This run uses the ASAP7 PDK with modified .lib files. The gates' delay, capacitance and power values were changed, so the results differ from those of the original ASAP7. The other PDK files (.lef, .gds, wire RC) are unchanged.

**config.mk**
```make
export PLATFORM = asap7
export DESIGN_NAME = sprite_render
export DESIGN_NICKNAME = d
export VERILOG_FILES = /design/src/rtl/sprite_render.sv
export SDC_FILE = /design/constraint.sdc
export NUM_CORES = 1
export LEC_CHECK = 0
export BC_NLDM_LIB_FILES = /design/modified/asap7sc7p5t_AO_RVT_FF_nldm_211120.lib /design/modified/asap7sc7p5t_INVBUF_RVT_FF_nldm_220122.lib /design/modified/asap7sc7p5t_OA_RVT_FF_nldm_211120.lib /design/modified/asap7sc7p5t_SIMPLE_RVT_FF_nldm_211120.lib /design/modified/asap7sc7p5t_SEQ_RVT_FF_nldm_220123.lib
export BUFFER_PORTS_ARGS = -buffer_cell BUFx4_ASAP7_75t_R
export CAP_MARGIN = 20
export CORE_MARGIN = 3
export CORE_UTILIZATION = 46
export CORNER = BC
export DETAILED_ROUTE_END_ITERATION = 7
export HOLD_SLACK_MARGIN = 3.0
export MAX_ROUTING_LAYER = M5
export PLACE_DENSITY = 0.73
export SETUP_SLACK_MARGIN = 2.0
export SKIP_LAST_GASP = 1
export SYNTH_ARGS = -nofsm -noshare
export SYNTH_HDL_FRONTEND = slang
export SYNTH_SLANG_ARGS = --single-unit
```
**constraint.sdc**
```tcl
# times in ps, capacitances in fF
create_clock -name clk -period 150 [get_ports clk]
set_input_delay 15 -clock clk [delete_from_list [all_inputs] [get_ports clk]]
set_output_delay 15 -clock clk [all_outputs]
set_load 3 [all_outputs]
```
**src/rtl/sprite_render.sv**
```systemverilog
// Sprite renderer: maps a raster position to a magnified 32x32 bitmap
// and colours it through a fixed palette; optional bounce via SPRITE_BOUNCE_EN.
module sprite_render #(
    parameter int          SCALE_SHIFT = 2,
    parameter int          ORIGIN_X    = 256,
    parameter int          ORIGIN_Y    = 176,
    parameter int          FRAME_DIV   = 8,
    parameter logic [5:0]  BG_COLOR    = 6'b000001
) (
    input  logic       clk,
    input  logic       rst,
    input  logic [9:0] hpos,
    input  logic [9:0] vpos,
    input  logic       display_on,
    input  logic       frame_start,
    output logic [4:0] lut_x,
    output logic [4:0] lut_y,
    output logic [1:0] frame_sel,
    input  logic [2:0] lut_pixel,
    output logic [5:0] rgb,
    output logic       rgb_valid
);

    localparam int         SIZE     = 32 << SCALE_SHIFT;
    localparam logic [10:0] SIZE11  = 11'(SIZE);
    localparam logic [10:0] OY11    = 11'(ORIGIN_Y);
    localparam logic [9:0]  OY10    = 10'(ORIGIN_Y);
    localparam logic [7:0]  DIV_LAST = 8'(FRAME_DIV - 1);

    logic [9:0] ox;
    logic [7:0] div;

    logic       x_hit;
    logic       y_hit;
    logic       in_box;
    logic [4:0] lx_next;
    logic [4:0] ly_next;

    logic       in_box_q;
    logic       disp_q;
    logic [5:0] pal;

`ifdef SPRITE_BOUNCE_EN
    localparam logic [9:0] OX_MAX = 10'(640 - SIZE);

    logic dir_left;

    // Horizontal bounce: step one pixel per frame, holding for the turnaround frame
    always_ff @(posedge clk or posedge rst) begin
        if (rst) begin
            ox       <= 10'(ORIGIN_X);
            dir_left <= 1'b0;
        end else if (frame_start) begin
            if (!dir_left) begin
                if (ox == OX_MAX)
                    dir_left <= 1'b1;
                else
                    ox <= ox + 10'd1;
            end else begin
                if (ox == 10'd0)
                    dir_left <= 1'b0;
                else
                    ox <= ox - 10'd1;
            end
        end
    end
`else
    assign ox = 10'(ORIGIN_X);
`endif

    // Box test uses 11-bit sums so the exclusive upper edge cannot wrap
    always_comb begin
        x_hit = ({1'b0, hpos} >= {1'b0, ox}) &&
                ({1'b0, hpos} < ({1'b0, ox} + SIZE11));
        y_hit = ({1'b0, vpos} >= OY11) &&
                ({1'b0, vpos} < (OY11 + SIZE11));
        in_box = x_hit && y_hit;
        lx_next = 5'd0;
        ly_next = 5'd0;
        if (in_box) begin
            lx_next = 5'((hpos - ox) >> SCALE_SHIFT);
            ly_next = 5'((vpos - OY10) >> SCALE_SHIFT);
        end
    end

    // Stage 1: bitmap coordinates and pixel qualifiers
    always_ff @(posedge clk or posedge rst) begin
        if (rst) begin
            lut_x    <= 5'd0;
            lut_y    <= 5'd0;
            in_box_q <= 1'b0;
            disp_q   <= 1'b0;
        end else begin
            lut_x    <= lx_next;
            lut_y    <= ly_next;
            in_box_q <= in_box;
            disp_q   <= display_on;
        end
    end

    // Palette lookup; index 0 is transparent
    always_comb begin
        pal = BG_COLOR;
        unique case (lut_pixel)
            3'd0: pal = BG_COLOR;
            3'd1: pal = 6'b111111;
            3'd2: pal = 6'b000000;
            3'd3: pal = 6'b111000;
            3'd4: pal = 6'b101010;
            3'd5: pal = 6'b110000;
            3'd6: pal = 6'b001100;
            3'd7: pal = 6'b000011;
        endcase
    end

    // Stage 2: final colour, blanked outside the visible area
    always_ff @(posedge clk or posedge rst) begin
        if (rst) begin
            rgb       <= 6'd0;
            rgb_valid <= 1'b0;
        end else if (!disp_q) begin
            rgb       <= 6'd0;
            rgb_valid <= 1'b0;
        end else begin
            rgb       <= in_box_q ? pal : BG_COLOR;
            rgb_valid <= 1'b1;
        end
    end

    // Animation: advance frame_sel once every FRAME_DIV frames
    always_ff @(posedge clk or posedge rst) begin
        if (rst) begin
            div       <= 8'd0;
            frame_sel <= 2'd0;
        end else if (frame_start) begin
            if (div == DIV_LAST) begin
                div       <= 8'd0;
                frame_sel <= frame_sel + 2'd1;
            end else begin
                div <= div + 8'd1;
            end
        end
    end

endmodule

```
**asap7_excerpts/config.mk**
```make
# From asap7/config.mk (excerpt)
# A value set with ?= is a default, which the design's own settings replace.
export DONT_USE_CELLS          = *x1p*_ASAP7* *xp*_ASAP7*
export DONT_USE_CELLS          += SDF* ICG*
export IO_PLACER_H             ?= M4
export IO_PLACER_V             ?= M5
export MIN_ROUTING_LAYER       ?= M2
export MIN_CLK_ROUTING_LAYER   ?= M4
export MAX_ROUTING_LAYER       ?= M7
```
**asap7_excerpts/tech.lef**
```lef
# From asap7/lef/asap7_tech_1x_201209.lef (excerpt)
LAYER M2
  TYPE ROUTING ;
  DIRECTION HORIZONTAL ;
  WIDTH 0.018 ;
  PITCH 0.045 0.036 ;
END M2
LAYER M3
  TYPE ROUTING ;
  DIRECTION VERTICAL ;
  PITCH 0.036 ;
  WIDTH 0.018 ;
END M3
LAYER M4
  TYPE ROUTING ;
  DIRECTION HORIZONTAL ;
  PITCH 0.048 ;
  WIDTH 0.024 ;
END M4
LAYER M5
  TYPE ROUTING ;
  DIRECTION VERTICAL ;
  PITCH 0.048 ;
  WIDTH 0.024 ;
END M5
LAYER M6
  TYPE ROUTING ;
  DIRECTION HORIZONTAL ;
  PITCH 0.064 ;
  WIDTH 0.032 ;
END M6
LAYER M7
  TYPE ROUTING ;
  DIRECTION VERTICAL ;
  PITCH 0.064 ;
  WIDTH 0.032 ;
  TYPE ROUTING ;
  DIRECTION VERTICAL ;
END M7
# From asap7/lef/asap7sc7p5t_28_R_1x_220121a.lef (excerpt)
SITE asap7sc7p5t
  CLASS CORE ;
  SIZE 0.054 BY 0.270 ;
END asap7sc7p5t
```
**asap7_excerpts/setRC.tcl**
```tcl
# From asap7/setRC.tcl (excerpt)
# Resistance in kohm and capacitance in fF, per um of wire. Final timing uses extracted values instead.
set_layer_rc -layer M2 -resistance 4.62311E-02 -capacitance 1.84542E-01
set_layer_rc -layer M3 -resistance 3.63251E-02 -capacitance 1.53955E-01
set_layer_rc -layer M4 -resistance 2.03083E-02 -capacitance 1.89434E-01
set_layer_rc -layer M5 -resistance 1.93005E-02 -capacitance 1.71593E-01
set_layer_rc -layer M6 -resistance 1.18619E-02 -capacitance 1.76146E-01
set_layer_rc -layer M7 -resistance 1.25311E-02 -capacitance 1.47030E-01
set_wire_rc -signal -resistance 3.23151E-02 -capacitance 1.73323E-01
set_wire_rc -clock -resistance 5.13971E-02 -capacitance 1.44549E-01
```
**asap7_excerpts/modified/cells.lib**
```liberty
/* Modified .lib (not the original ASAP7 values) */
/* An excerpt, not the whole library; the values are the modified ones that the flow read. It holds,
   for a selection of cell families, the type with the most total area after synthesis of run 1. It
   also covers part of the worst setup path after synthesis of run 1. Delay tables are given for
   some arcs of that path, cut to the rows and columns near its slews and loads. Further tables are
   examples, with their first few index points only. All files have the units and conditions of the
   first. Other cells, attributes and tables are omitted. */
/* /design/modified/asap7sc7p5t_AO_RVT_FF_nldm_211120.lib (modified) */
library (asap7sc7p5t_AO_RVT_FF_nldm_211120) {
  delay_model : table_lookup;
  capacitive_load_unit (1,ff);
  leakage_power_unit : "1pW";
  time_unit : "1ps";
  voltage_unit : "1V";
  input_threshold_pct_fall : 50;
  input_threshold_pct_rise : 50;
  nom_voltage : 0.77;
  output_threshold_pct_fall : 50;
  output_threshold_pct_rise : 50;
  slew_lower_threshold_pct_fall : 10;
  slew_lower_threshold_pct_rise : 10;
  slew_upper_threshold_pct_fall : 90;
  slew_upper_threshold_pct_rise : 90;
  lu_table_template (delay_template_7x7_x1) {
    variable_1 : input_net_transition;
    variable_2 : total_output_net_capacitance;
  }
  cell (AO31x2_ASAP7_75t_R) {
    area : 0.23328;
    leakage_power () {
      value : 60.9452;
    }
    pin (Y) {
      direction : output;
      function : "(A1 * A2 * A3) + (B)";
      max_capacitance : 92.16;
      timing () {
        related_pin : "A1";
        timing_sense : positive_unate;
        timing_type : combinational;
        cell_rise (delay_template_7x7_x1) {
          index_1 ("5, 10");
          index_2 ("1.44, 2.88");
          values ( \
            "11.5234, 13.438", \
            "12.571, 14.486" \
          );
        }
      }
    }
    pin (A1) {
      direction : input;
      capacitance : 1.28607;
    }
    pin (A2) {
      direction : input;
      capacitance : 1.20398;
    }
    pin (A3) {
      direction : input;
      capacitance : 1.1935;
    }
    pin (B) {
      direction : input;
      capacitance : 1.03581;
    }
  }
}
/* /design/modified/asap7sc7p5t_INVBUF_RVT_FF_nldm_220122.lib (modified) */
library (asap7sc7p5t_INVBUF_RVT_FF_nldm_211120) {
  lu_table_template (delay_template_7x7_x1) {
    variable_1 : input_net_transition;
    variable_2 : total_output_net_capacitance;
  }
  power_lut_template (power_template_7x7_x1) {
    variable_1 : input_transition_time;
    variable_2 : total_output_net_capacitance;
  }
  cell (BUFx2_ASAP7_75t_R) {
    area : 0.0729;
    leakage_power () {
      value : 71.3225;
    }
    pin (Y) {
      direction : output;
      function : "A";
      max_capacitance : 92.16;
      timing () {
        related_pin : "A";
        timing_sense : positive_unate;
        timing_type : combinational;
        cell_rise (delay_template_7x7_x1) {
          index_1 ("5, 10");
          index_2 ("1.44, 2.88");
          values ( \
            "11.5497, 13.6312", \
            "12.9375, 15.0137" \
          );
        }
      }
    }
    pin (A) {
      direction : input;
      capacitance : 0.54819;
    }
  }
  cell (INVx1_ASAP7_75t_R) {
    area : 0.04374;
    leakage_power () {
      value : 15.6558;
    }
    pin (Y) {
      direction : output;
      function : "!A";
      max_capacitance : 46.08;
      timing () {
        related_pin : "A";
        timing_sense : negative_unate;
        timing_type : combinational;
        cell_rise (delay_template_7x7_x1) {
          index_1 ("5, 10, 20");
          index_2 ("0.72, 1.44, 2.88");
          values ( \
            "4.89066, 6.75026, 10.3917", \
            "6.28242, 8.33379, 11.9588", \
            "8.25202, 10.9769, 15.2706" \
          );
        }
      }
      internal_power () {
        related_pin : "A";
        rise_power (power_template_7x7_x1) {
          index_1 ("5, 10");
          index_2 ("0.72, 1.44");
          values ( \
            "0.182653, 0.188116", \
            "0.175864, 0.179152" \
          );
        }
      }
    }
    pin (A) {
      direction : input;
      capacitance : 0.717902;
    }
  }
}
/* /design/modified/asap7sc7p5t_OA_RVT_FF_nldm_211120.lib (modified) */
library (asap7sc7p5t_OA_RVT_FF_nldm_211120) {
  lu_table_template (delay_template_7x7_x1) {
    variable_1 : input_net_transition;
    variable_2 : total_output_net_capacitance;
  }
  power_lut_template (power_template_7x7_x1) {
    variable_1 : input_transition_time;
    variable_2 : total_output_net_capacitance;
  }
  cell (OA211x2_ASAP7_75t_R) {
    area : 0.11664;
    leakage_power () {
      value : 90.0934;
    }
    pin (Y) {
      direction : output;
      function : "(A1 * B * C) + (A2 * B * C)";
      max_capacitance : 92.16;
      timing () {
        related_pin : "A1";
        timing_sense : positive_unate;
        timing_type : combinational;
        cell_rise (delay_template_7x7_x1) {
          index_1 ("5, 10, 20");
          index_2 ("1.44, 2.88, 5.76");
          values ( \
            "11.809, 13.5685, 16.4746", \
            "12.675, 14.3762, 17.2962", \
            "14.3424, 16.0848, 18.9939" \
          );
        }
      }
      internal_power () {
        related_pin : "C";
        when : "(!A1 * A2 * B)";
        rise_power (power_template_7x7_x1) {
          index_1 ("5, 10");
          index_2 ("1.44, 2.88, 5.76");
          values ( \
            "0.345876, 0.354917, 0.368834", \
            "0.342668, 0.351404, 0.365441" \
          );
        }
      }
    }
    pin (A1) {
      direction : input;
      capacitance : 0.600694;
    }
    pin (A2) {
      direction : input;
      capacitance : 0.633165;
    }
    pin (B) {
      direction : input;
      capacitance : 0.485089;
    }
    pin (C) {
      direction : input;
      capacitance : 0.49646;
    }
  }
}
/* /design/modified/asap7sc7p5t_SIMPLE_RVT_FF_nldm_211120.lib (modified) */
library (asap7sc7p5t_SIMPLE_RVT_FF_nldm_250407) {
  lu_table_template (delay_template_7x7) {
    variable_1 : input_net_transition;
    variable_2 : total_output_net_capacitance;
  }
  cell (AND2x2_ASAP7_75t_R) {
    area : 0.08748;
    cell_leakage_power : 66.7143;
    leakage_power () {
      value : 66.7143;
    }
    pin (Y) {
      direction : output;
      function : "(A * B)";
      max_capacitance : 92.16;
      timing () {
        related_pin : "A";
        timing_sense : positive_unate;
        timing_type : combinational;
        cell_rise (delay_template_7x7) {
          index_1 ("5, 10, 20");
          index_2 ("1.44, 2.88");
          values ( \
            "11.288, 13.2209", \
            "12.0415, 13.9725", \
            "13.3861, 15.3274" \
          );
        }
      }
    }
    pin (A) {
      direction : input;
      capacitance : 0.520285;
    }
    pin (B) {
      direction : input;
      capacitance : 0.53085;
    }
  }
  cell (NAND2x1_ASAP7_75t_R) {
    area : 0.08748;
    cell_leakage_power : 36.5114;
    leakage_power () {
      value : 36.5114;
    }
    pin (Y) {
      direction : output;
      function : "(!A) + (!B)";
      max_capacitance : 46.08;
      timing () {
        related_pin : "A";
        timing_sense : negative_unate;
        timing_type : combinational;
        cell_rise (delay_template_7x7) {
          index_1 ("5, 10, 20");
          index_2 ("0.72, 1.44, 2.88");
          values ( \
            "4.73051, 5.95189, 8.32607", \
            "5.73033, 6.959, 9.34935", \
            "7.49952, 8.96145, 11.446" \
          );
        }
      }
    }
    pin (A) {
      direction : input;
      capacitance : 1.03582;
    }
    pin (B) {
      direction : input;
      capacitance : 1.03733;
    }
  }
  cell (NOR2x1_ASAP7_75t_R) {
    area : 0.08748;
    cell_leakage_power : 29.3587;
    leakage_power () {
      value : 29.3587;
    }
    pin (Y) {
      direction : output;
      function : "(!A * !B)";
      max_capacitance : 46.08;
      timing () {
        related_pin : "A";
        timing_sense : negative_unate;
        timing_type : combinational;
        cell_rise (delay_template_7x7) {
          index_1 ("5, 10, 20");
          index_2 ("0.72, 1.44");
          values ( \
            "6.52121, 8.33682", \
            "7.69256, 9.56612", \
            "9.20163, 11.4354" \
          );
        }
      }
    }
    pin (A) {
      direction : input;
      capacitance : 1.25286;
    }
    pin (B) {
      direction : input;
      capacitance : 1.26982;
    }
  }
  cell (OR3x1_ASAP7_75t_R) {
    area : 0.08748;
    pin (Y) {
      direction : output;
      function : "(A) + (B) + (C)";
      max_capacitance : 46.08;
      timing () {
        related_pin : "A";
        timing_sense : positive_unate;
        timing_type : combinational;
        cell_fall (delay_template_7x7) {
          index_1 ("20, 40");
          index_2 ("0.72, 1.44, 2.88, 5.76");
          values ( \
            "22.9622, 25.617, 30.0472, 37.7363", \
            "27.5945, 30.3394, 34.8837, 42.7286" \
          );
        }
      }
    }
    pin (A) {
      direction : input;
      capacitance : 0.588326;
    }
    pin (B) {
      direction : input;
      capacitance : 0.551868;
    }
    pin (C) {
      direction : input;
      capacitance : 0.581641;
    }
  }
  cell (OR4x1_ASAP7_75t_R) {
    area : 0.10206;
    cell_leakage_power : 47.8031;
    leakage_power () {
      value : 47.8031;
    }
    pin (Y) {
      direction : output;
      function : "(A) + (B) + (C) + (D)";
      max_capacitance : 46.08;
    }
    pin (A) {
      direction : input;
      capacitance : 0.591237;
    }
    pin (B) {
      direction : input;
      capacitance : 0.552281;
    }
    pin (C) {
      direction : input;
      capacitance : 0.551101;
    }
    pin (D) {
      direction : input;
      capacitance : 0.567399;
    }
  }
  cell (OR5x1_ASAP7_75t_R) {
    area : 0.11664;
    pin (Y) {
      direction : output;
      function : "(A) + (B) + (C) + (D) + (E)";
      max_capacitance : 46.08;
      timing () {
        related_pin : "E";
        timing_sense : positive_unate;
        timing_type : combinational;
        cell_fall (delay_template_7x7) {
          index_1 ("5, 10, 20");
          index_2 ("0.72, 1.44");
          values ( \
            "32.7686, 36.0707", \
            "33.6377, 36.9315", \
            "35.1502, 38.4467" \
          );
        }
      }
    }
    pin (A) {
      direction : input;
      capacitance : 0.510606;
    }
    pin (B) {
      direction : input;
      capacitance : 0.47023;
    }
    pin (C) {
      direction : input;
      capacitance : 0.468427;
    }
    pin (D) {
      direction : input;
      capacitance : 0.468792;
    }
    pin (E) {
      direction : input;
      capacitance : 0.505484;
    }
  }
  cell (TIEHIx1_ASAP7_75t_R) {
    area : 0.04374;
    cell_leakage_power : 0.622689;
    leakage_power () {
      value : 0.622689;
    }
    pin (H) {
      direction : output;
      function : "1";
    }
  }
  cell (XOR2x2_ASAP7_75t_R) {
    area : 0.16038;
    cell_leakage_power : 102.518;
    leakage_power () {
      value : 102.518;
    }
    pin (Y) {
      direction : output;
      function : "(A * !B) + (!A * B)";
      max_capacitance : 92.16;
      timing () {
        related_pin : "B";
        timing_sense : non_unate;
        timing_type : combinational;
        cell_rise (delay_template_7x7) {
          index_1 ("10, 20");
          index_2 ("1.44, 2.88");
          values ( \
            "16.7588, 18.4917", \
            "18.7125, 20.444" \
          );
        }
      }
    }
    pin (A) {
      direction : input;
      capacitance : 1.22487;
    }
    pin (B) {
      direction : input;
      capacitance : 1.33054;
    }
  }
}
/* /design/modified/asap7sc7p5t_SEQ_RVT_FF_nldm_220123.lib (modified) */
library (asap7sc7p5t_SEQ_RVT_FF_nldm_220123) {
  lu_table_template (delay_template_7x7) {
    variable_1 : input_net_transition;
    variable_2 : total_output_net_capacitance;
  }
  power_lut_template (passive_power_template_7x1) {
    variable_1 : input_transition_time;
  }
  cell (DFFASRHQNx1_ASAP7_75t_R) {
    area : 0.37908;
    leakage_power () {
      value : 104.869;
    }
    pin (QN) {
      direction : output;
      function : "IQN";
      max_capacitance : 46.08;
      timing () {
        related_pin : "CLK";
        timing_sense : non_unate;
        timing_type : rising_edge;
        cell_fall (delay_template_7x7) {
          index_1 ("5, 10");
          index_2 ("2.88, 5.76");
          values ( \
            "45.3539, 54.6982", \
            "46.8457, 56.1872" \
          );
        }
      }
    }
    pin (CLK) {
      direction : input;
      capacitance : 0.543404;
      internal_power () {
        when : "(!D * !RESETN * !SETN * !QN)";
        rise_power (passive_power_template_7x1) {
          index_1 ("5, 10");
          values ( \
            "0.351225, 0.346143" \
          );
        }
      }
    }
    pin (D) {
      direction : input;
      capacitance : 0.673303;
    }
    pin (RESETN) {
      direction : input;
      capacitance : 0.867142;
    }
    pin (SETN) {
      direction : input;
      capacitance : 1.25762;
    }
    ff (IQN,IQNN) {
      clear : "!SETN";
      clocked_on : "CLK";
      next_state : "!D";
      preset : "!RESETN";
    }
  }
}
```
(results with the modified .lib)
== After elaboration in Yosys (flattened, before gate mapping) ==
Memory sizes are Yosys's and may differ from the RTL's.
Index checks and enable logic that the tools add are counted.
Word-level totals
  flip-flop bits (word level): 29
  bits in read-only memories: 48
  input bits: 27
  output and inout port bits: 19
  word-level logic and storage cells: 28
  memories: 1
Memories
  (name not given): words 8, bits a word 6, read ports 1, clocked after Yosys merged registers in 0, write ports 0, RTL line 104  | unique case (lut_pixel)
Operators by class
  $add $sub $neg: 4
  magnitude comparators: 4
  eq/ne operators: 1
  multiplexer cells: 6
  reduce and logical (&&, ||, !) cells: 4
Operator list (count)
  $lt A10 B9 Y1 const B: 2
  $mux W6: 2
  $ge A10 B8 Y1 const B: 1
  $ge A10 B9 Y1 const B: 1
  $mux W5: 2
  $add A8 B1 Y8 const B: 1
  $eq A8 B3 Y1 const B: 1
  $mux W8: 1
  $sub A7 B1 Y7 const B: 1
  $sub A7 B6 Y7 const B: 1
  $logic_and A1 B1 Y1: 3
  $add A2 B1 Y2 const B: 1
  $reduce_and A2 Y1: 1
  $mux W1: 1

== Longest topological paths before layout ==
Gate-level depths: netlist of run 1.
  depth in word-level cells: 4
  depth in mapped cells: 4
  mapped depth without buffers: 3

== Worst setup path before layout of run 1 ==
OpenSTA, ideal clock, no wires.
  kind: flip-flop to flip-flop
  start: reg div[2]
  end: reg div[7]
  setup time: 14.0 ps
  arrival: 131.5 ps
  data required time: 136.0 ps
  setup slack: 4.4 ps
  cell stages (with the launch flop): 4
  path buffers: 0
  period minus slack after synthesis: 145.6 ps
  path through: DFFASRHQNx1 -> OR3x1 -> OR5x1 -> XOR2x2
Between the ends
  cells in the longest elaborated chain, start to end: 2
  elaborated cells between the ends (all ways): 3
  classes of those cells: 1 x add/sub; 1 x eq/ne; 1 x mux
Ends and longest elaborated chain
  start: declaration: RTL line 31  | logic [7:0] div;
  start signal: assignment: RTL line 140  | div <= div + 8'd1;
  $add A8 B1 Y8 or $eq A8 B3 Y1 (tied branches): RTL line 140, 136
  $mux W8 (*): RTL line 136  | if (div == DIV_LAST) begin
Every way passes the cells marked *; elsewhere a longest branch is shown, timed or not.
A chain may end at the register's enable or synchronous reset.

== Final worst setup path of run 1 ==
  start: reg div[1]
  end: reg div[7]
Same word-level chain as after synthesis.

== Cells and area after synthesis of run 1, for the excerpt's cell types ==
Instances and area
  DFFASRHQNx1: count 29, total area 10.993 µm²
  INVx1: count 30, total area 1.312 µm²
  OA211x2: count 10, total area 1.166 µm²
  XOR2x2: count 6, total area 0.962 µm²
  NOR2x1: count 6, total area 0.525 µm²
  AND2x2: count 4, total area 0.350 µm²
  AO31x2: count 1, total area 0.233 µm²
  BUFx2: count 3, total area 0.219 µm²
  OR4x1: count 2, total area 0.204 µm²
  OR3x1: count 2, total area 0.175 µm²
  OR5x1: count 1, total area 0.117 µm²
  NAND2x1: count 1, total area 0.087 µm²
  TIEHIx1: count 1, total area 0.044 µm²
  other types (11): count 23, total area 2.654 µm²
  total: count 119, total area 19.041 µm²

== Worst setup path after synthesis of run 1, arc by arc ==
OpenSTA, ideal clock, no wires.
Launch
  kind: flip-flop to flip-flop
  launch clock arrival: 0.0 ps
Arcs
  DFFASRHQNx1: pins CLK->QN, edges rise->fall, input transition 0.0 ps, fanout 5, load capacitance 4.28 fF, arc delay 48.4 ps
  OR3x1: pins A->Y, edges fall->fall, input transition 32.4 ps, fanout 3, load capacitance 1.65 fF, arc delay 29.2 ps
  OR5x1: pins E->Y, edges fall->fall, input transition 14.2 ps, fanout 1, load capacitance 1.32 fF, arc delay 37.0 ps
  XOR2x2: pins B->Y, edges fall->rise, input transition 15.4 ps, fanout 1, load capacitance 0.67 fF, arc delay 16.9 ps
End of the path
  arrival: 131.5 ps
  data required time: 136.0 ps
  setup slack: 4.4 ps

(results with the modified .lib)
==> parameters.txt, run 1 <==
Parameter                              Value

Floorplanning
  Chip height    12.4 µm
  Die X    ~12 µm
  Starting density of the core    50.3%
  Cell Rows    22
  Overall die area    155 µm²
  I/O pin cnt    46
  Core Footprint    37.8 µm²

CTS
  Worst-Skew Late Latency    32 ps
  Clock sink count    29
  Maximum buffer depth of the clock tree    2
  Clock tree from TritonCTS    built
  H-tree lvl count    2
  Cell chosen for the clock root    BUFx2_ASAP7_75t_R
  Number of gates resized after CTS    0
  Clock transition at the registers of the reported paths    19 ps
  Number of CTS-inserted buffers    5

Detailed routing
  Number of DRC violations after detailed-routing iteration 0    40
  Total via count in the routed design    between 1000 and 1500
  Mean number of vias per cell    5.02
  Length of the first detailed-routing pass in iterations    2
  Final Routed Wirelength    a little under 400 µm
  Final antenna-violating net count    0
  Number of remaining DRC errors    0
  Drt wl/cell    1.52 µm

STA
  Unrepaired setup endpoints after global routing    no
  Worst Max-Slew Pin Slew    about 63 ps
  Setup total negative slack    0 ps
  Max-slew violations    0
  Crit share post-route    between 90% and 100%
  Final-report setup violation count    0
  Worst-case clock skew    around 2.6 ps
  Minimum period implied by the final worst setup slack    approximately 140 ps
  Maximum operating frequency    roughly 7100 MHz
  Headroom to the max-slew limit    between 80% and 90%
  Hold Violations, Final    0

Critical path
  Highest-delay cell along the critical path    DFFASRHQNx1_ASAP7_75t_R
  Kind of end point of the critical path    flip-flop
  Start of the worst register-to-register path    div[1]
  Number of buffer and inverter instances along the worst setup path    0
  Gate family responsible for the most delay along the worst path    simple AND/OR/NAND/NOR gates
  Cells along the critical path    OR2x2, OR5x1, XOR2x2
  Worst Path Max Fanout    6
  Flop2flop setup slack    roughly 10 ps
  Reg2Reg Depth    3
  Destination of the worst register-to-register timing path    div[7]
  Required arrival time at the worst endpoint    169 ps
  Data arrival time of the critical path    ~160 ps
  Startpoint class of the critical path    flip-flop
  Worst Path Class, Setup    reg2reg
  Slowest stage delay, CP    46 ps

Synthesis
  Most used flip-flop cell after synthesis    DFFASRHQNx1_ASAP7_75t_R
  Syn avg cell area    0.160 µm²
  Leading post-synthesis cells by cell area    DFFASRHQNx1_ASAP7_75t_R, INVx1_ASAP7_75t_R, OA211x2_ASAP7_75t_R, XOR2x2_ASAP7_75t_R, XNOR2x2_ASAP7_75t_R
  Top cells by instance count after synthesis    INVx1_ASAP7_75t_R, DFFASRHQNx1_ASAP7_75t_R, OA211x2_ASAP7_75t_R
  Post-synthesis compound-gate area fraction    about 11%
  FF+latch count, synth    29
  Summed instance area of the synthesized netlist    about 19 µm²
  Count of different cell masters after synthesis    24
  Cell type contributing the most total cell area after synthesis    DFFASRHQNx1_ASAP7_75t_R
  Portion of synthesized cell area occupied by the leading cell type    between 50% and 60%
  Fraction of the yosys area taken by sequential cells    a little under 60%
  Simple-gate share of the synthesized area    between 10 and 15%
  Number of cells produced by synthesis    ~120
  Async set-reset flop share out of synthesis    100%
  Most common cell in the synthesized netlist    INVx1_ASAP7_75t_R
  Adder-Cell Fraction of Synth Area    0%
  Warning count from the yosys run    1
  Xor-xnor portion of the synthesized cell area    approximately 8.4%
  Combinational family with the most area after synthesis    simple AND/OR/NAND/NOR gates

Pwr
  Design Power    959 µW
  Power density of the placed cells    between 30000 and 40000 nW/µm²
  Peak supply drop    between 9000 and 10000 µV
  Leakage power    roughly 9.9 nW

Global route
  Number of global-route vias before repair    1295
  Wire length of the first global-routing pass    between 600 and 700 µm
  Largest net degree at the start of global routing    30
  Overall overflow remaining after global route    0
  Overall global routing resource usage    4.24%

Placement
  Cell Count Post-Placement    around 230
  PortBufs    41
  Final weighted congestion in routability-driven placement    about 0.55
  Post-detailed-placement cell area    26.0 µm²
  Placed wire-length estimate    around 330 µm

Cells and area
  Final standard cell count with taps included and fillers excluded    259
  Area grow syn2layout    46.1%
  Number of antenna repair diodes    0
  Final std cell area, no fill    between 20 and 30 µm²
  Filler Cells Inserted    between 150 and 200
  Fraction of layout instances using a drive strength above 1    a little under half
  Nets@finish    ~240

Hold path
  Min-Delay Endpoint    lut_y[4]
  Hold Path Stages    3
  HP Start    vpos[6]
  Type of the worst min-delay path    in2reg

Flow run
  Number of maximum-capacitance constraint violations    0

Outcome
  Run status    finished, final reports clean
-- final cells by class --
class	count	area (µm²)	share of cell area [%]
multi-input cells	56	6.47	23.3
clock inverters	1	0.0729	0.262
clock buffers	7	0.554	1.99
flip-flops and latches	29	11.0	39.5
tie cells	29	1.27	4.56
repair buffers	63	5.86	21.1
well taps	44	1.28	4.61
inverters	30	1.31	4.72
-- metrics by stage --
step	hold slack [ps]	utilization [%]	setup WS, ps
global placement	20.1	68.6	15.1
global route	3.29	73.5	7.72
CTS	3.02	72.9	10.0
detailed placement	20.2	68.6	14.2
finish	5.79	73.5	10.0
floorplan	5.33	-	4.44
-- state kept, by name, indices dropped and copies added (netlist names) --
register	cells
frame_sel	2
lut_x	5
lut_y	5
rgb	6
div	8
rgb_valid	1
disp_q	1
in_box_q	1
-- cell usage in the layout, fill, tap and decap left out --
cell type | Yosys | final
NOR2x1_ASAP7_75t_R | 6 | 6
AO21x1_ASAP7_75t_R | 2 | 2
OR4x2_ASAP7_75t_R | 1 | 1
AND2x2_ASAP7_75t_R | 4 | 4
BUFx3_ASAP7_75t_R | 0 | 5
BUFx2_ASAP7_75t_R | 3 | 23
OR3x1_ASAP7_75t_R | 2 | 2
AND3x1_ASAP7_75t_R | 3 | 3
DFFASRHQNx1_ASAP7_75t_R | 29 | 29
OR2x2_ASAP7_75t_R | 1 | 1
NOR3x1_ASAP7_75t_R | 1 | 1
AND4x1_ASAP7_75t_R | 2 | 2
BUFx4_ASAP7_75t_R | 0 | 41
AO31x2_ASAP7_75t_R | 1 | 1
OR5x1_ASAP7_75t_R | 1 | 1
OA21x2_ASAP7_75t_R | 4 | 4
AND5x1_ASAP7_75t_R | 3 | 3
OAI21x1_ASAP7_75t_R | 1 | 1
INVx3_ASAP7_75t_R | 0 | 1
XNOR2x2_ASAP7_75t_R | 4 | 4
OR4x1_ASAP7_75t_R | 2 | 2
NAND2x1_ASAP7_75t_R | 1 | 1
XOR2x2_ASAP7_75t_R | 6 | 6
OR3x4_ASAP7_75t_R | 1 | 1
TIEHIx1_ASAP7_75t_R | 1 | 29
BUFx4f_ASAP7_75t_R | 0 | 1
OA211x2_ASAP7_75t_R | 10 | 10
INVx1_ASAP7_75t_R | 30 | 30
-- worst max-delay path by stage --
stage / startpoint / cells after the start / endpoint
floorplan: div[2] / 3 / div[7]
global placement: div[1] / 3 / div[7]
detailed placement: div[1] / 3 / div[7]
CTS: div[1] / 3 / div[7]
global route: div[1] / 3 / div[7]
finish: div[1] / 3 / div[7]
-- layer usage --
metal  wire length [µm]  vias up  global-route usage, %
M1                    -      541                      -
M2                  113      678                   5.24
M3                  177       61                   6.14
M4                   80       21                   3.82
M5                   21        0                  0.957
M6                    0        0                      -
M7                    0        -                      -
-- report_power, final --
part | switching [mW] | internal, mW | total (mW)
Clock | 0.101 | 0.104 | 0.205
Sequential | 0.0396 | 0.311 | 0.351
Combinational | 0.133 | 0.270 | 0.403
-- repair_timing --
item	4_1_cts	5_1_grt
hold buffers	14	3
setup buffers	0	0
endpoints found under the hold margin	14	3
-- cells by family (layout without fill, tap and decap cells) --
family                    Yosys count  after routing
AOI/OAI and AO/OA                  18             18
xor gates and xnor gates           10             10
and+or+nand+nor                    28             28
other                               1             29
buffers and inverters              33            101
DFF                                29             29
-- worst reg2reg max path, stage by stage, from the launching register on --
cell and delay, ps:
DFFASRHQNx1_ASAP7_75t_R 46, OR2x2_ASAP7_75t_R 26, OR5x1_ASAP7_75t_R 38, XOR2x2_ASAP7_75t_R 17
(Power assumes the default switching activity.)
==> run 2, diff against run 1 <==
--- a/config.mk
+++ b/config.mk
@@ -8,6 +8,7 @@
 export BC_NLDM_LIB_FILES = /design/modified/asap7sc7p5t_AO_RVT_FF_nldm_211120.lib /design/modified/asap7sc7p5t_INVBUF_RVT_FF_nldm_220122.lib /design/modified/asap7sc7p5t_OA_RVT_FF_nldm_211120.lib /design/modified/asap7sc7p5t_SIMPLE_RVT_FF_nldm_211120.lib /design/modified/asap7sc7p5t_SEQ_RVT_FF_nldm_220123.lib
 export BUFFER_PORTS_ARGS = -buffer_cell BUFx4_ASAP7_75t_R
 export CAP_MARGIN = 20
+export CORE_ASPECT_RATIO = 2
 export CORE_MARGIN = 3
 export CORE_UTILIZATION = 46
 export CORNER = BC
(results with the modified .lib)
==> parameters.txt, run 2 (synthesis results as in run 1) <==
Parameter                              Value

Outcome
  Run status    finished, final reports clean (unchanged)

Pwr
  Power density of the placed cells    34200 nW/µm² (was 34500 nW/µm²)
  Net Sw Power    277 µW (was 274 µW)
  Share of total power consumed by net switching    28.5% (was 28.6%)
  Leakage power    9.92 nW (was 9.93 nW)
  Combinational cell fraction of total power    41.5% (was 42.0%)
  Peak supply drop    13700 µV (was 9650 µV)
  Fraction of power consumed by the clock network    22.2% (was 21.4%)
  Internal    693 µW (was 685 µW)
  Sequential cell fraction of total power    36.3% (was 36.6%)
  Design Power    970 µW (was 959 µW)

STA
  Setup WS post-layout    9.73 ps (was 10.0 ps)
  Unrepaired setup endpoints after global routing    no (unchanged)
  Minimum period implied by the final worst setup slack    140 ps (about the same)
  Worst Max-Slew Pin Slew    58.7 ps (was 62.6 ps)
  Headroom to the max-slew limit    81.7% (was 80.4%)
  Worst-case clock skew    2.56 ps (was 2.59 ps)
  Setup total negative slack    0 ps (unchanged)
  Final-report setup violation count    0 (unchanged)
  Hold Violations, Final    0 (unchanged)
  Crit share post-route    93.5% (was 93.3%)
  Maximum operating frequency    7130 MHz (was 7140 MHz)
  Max-slew violations    0 (unchanged)

CTS
  Clock transition at the registers of the reported paths    19 ps (about the same)
  H-tree lvl count    2 (unchanged)
  Clock tree from TritonCTS    built (unchanged)
  Cell chosen for the clock root    BUFx2_ASAP7_75t_R (unchanged)
  Clock sink count    29 (unchanged)
  Number of CTS-inserted buffers    5 (unchanged)
  Maximum buffer depth of the clock tree    2 (unchanged)
  Worst-Skew Late Latency    32 ps (about the same)
  Post-CTS Setup Bufs    0 (unchanged)

Flow run
  Number of maximum-capacitance constraint violations    0 (unchanged)

Critical path
  Worst Path Class, Setup    reg2reg (unchanged)
  Worst Path Max Fanout    6 (unchanged)
  Required arrival time at the worst endpoint    170 ps (was 169 ps)
  Data arrival time of the critical path    160 ps (was 159 ps)
  Kind of end point of the critical path    flip-flop (unchanged)
  Startpoint class of the critical path    flip-flop (unchanged)

Hold path
  Type of the worst min-delay path    in2reg (unchanged)

Cells and area
  Final standard cell count with taps included and fillers excluded    278 (was 259)
  Biggest register    div (unchanged)
  Fraction of layout instances using a drive strength above 1    47.7% (was 47.9%)
  Final core occ    73.2% (was 73.5%)
  Most common library cell in the layout ignoring fill and taps    BUFx4_ASAP7_75t_R (unchanged)
  Number of flip-flops in the largest register    8 (unchanged)
  Most frequent cells in the layout    BUFx4_ASAP7_75t_R, INVx1_ASAP7_75t_R, DFFASRHQNx1_ASAP7_75t_R, TIEHIx1_ASAP7_75t_R, BUFx2_ASAP7_75t_R (unchanged)
  Number of antenna repair diodes    0 (unchanged)
  Regs by FF count    div x8, rgb x6 (unchanged)
  Filler Cells Inserted    197 (was 195)
  Nets@finish    240 (was 241)
  Area grow syn2layout    48.9% (was 46.1%)

Detailed routing
  Total via count in the routed design    1349 (was 1301)
  Number of remaining DRC errors    0 (unchanged)
  Length of the first detailed-routing pass in iterations    4 (was 2)
  Mean number of vias per cell    4.85 (was 5.02)
  Number of DRC violations after detailed-routing iteration 0    24 (was 40)
  Final Routed Wirelength    410 µm (was 393 µm)
  Final antenna-violating net count    0 (unchanged)
  Drt wl/cell    1.47 µm (was 1.52 µm)

Floorplanning
  Chip height    15.1 µm (was 12.4 µm)
  Die X    10.5 µm (was 12.4 µm)
  Core Footprint    38.7 µm² (was 37.8 µm²)
  Starting density of the core    49.2% (was 50.3%)
  Overall die area    159 µm² (was 155 µm²)
  Cell Rows    32 (was 22)
  I/O pin cnt    46 (unchanged)

Global route
  Overall global routing resource usage    4.19% (was 4.24%)
  Number of global-route vias before repair    1336 (was 1295)
  Largest net degree at the start of global routing    30 (unchanged)
  Overall overflow remaining after global route    0 (unchanged)
  Wire length of the first global-routing pass    643 µm (was 620 µm)

Placement
  PortBufs    41 (unchanged)
  Cell Count Post-Placement    254 (was 234)
  Final weighted congestion in routability-driven placement    0.560 (was 0.550)
  Placed wire-length estimate    352 µm (was 329 µm)
  Worst setup timing slack at the placement stage    12.0 ps (was 14.2 ps)
-- run 2: changes by cell type in the layout (fill, tap and decap cells not counted) --
cell	previous run	this run
INVx3_ASAP7_75t_R	1	0
INVx2_ASAP7_75t_R	0	1
BUFx2_ASAP7_75t_R	23	21
BUFx4f_ASAP7_75t_R	1	2
-- run 2: metrics by stage --
step                hold WS [ps]  instance area [µm²]
floorplan                   5.33                 20.3
global route                3.27                 28.4
CTS                         3.44                 28.2
finish                      5.11                 28.4
global placement            20.1                 26.5
detailed placement          20.1                 26.5
-- run 2: repair_timing --
item,4_1_cts,5_1_grt
hold buffers,14,2
endpoints found under the hold margin,14,2
resized for setup,0,0
-- run 2: layout make-up --
| type | instances | area [µm²] | share of cell area [%] |
|---|---|---|---|
| Multi-Input combinational cell | 56 | 6.47 | 22.8 |
| Clock inverter | 1 | 0.0583 | 0.206 |
| Tap cell | 64 | 1.87 | 6.58 |
| Tie cell | 29 | 1.27 | 4.47 |
| Timing Repair Buffer | 62 | 5.79 | 20.4 |
| Clock buffer | 7 | 0.598 | 2.11 |
| Inverter | 30 | 1.31 | 4.63 |
| Sequential cell | 29 | 11.0 | 38.8 |
-- run 2: path summary, 6_finish.rpt --
path                              start        end  slack, ps  depth (start not counted)
worst min register to register   disp_q  rgb_valid         37                          1
min in group asynchronous           rst   lut_y[1]          7                          3
worst max-delay path             div[1]     div[7]         10                          3
max in group asynchronous           rst     div[5]        129                          3
worst min-delay path            vpos[5]   lut_y[4]          5                          3
worst max register to register   div[1]     div[7]         10                          3
-- run 2: power groups by stage --
stage,clock [mW],combinational [mW],sequential [mW]
after global placement,0,0.389,0.357
after floorplan,0,0.256,0.371
after detailed placement,0,0.392,0.359
after CTS,0.218,0.403,0.352
final,0.215,0.403,0.352
after global routing,0.226,0.419,0.355
-- run 2: metal layers --
metal | GRT usage [%] | wire length [µm] | up-vias
M1 | - | - | 539
M2 | 4.06 | 97 | 703
M3 | 6.74 | 206 | 72
M4 | 3.36 | 68 | 35
M5 | 1.76 | 38 | 0
M6 | - | 0 | 0
M7 | - | 0 | -
-- run 2: worst max-delay path, cell delays in order (launching register included) --
cell and delay [ps]:
DFFASRHQNx1_ASAP7_75t_R 46, OR2x2_ASAP7_75t_R 27, OR5x1_ASAP7_75t_R 38, XOR2x2_ASAP7_75t_R 17
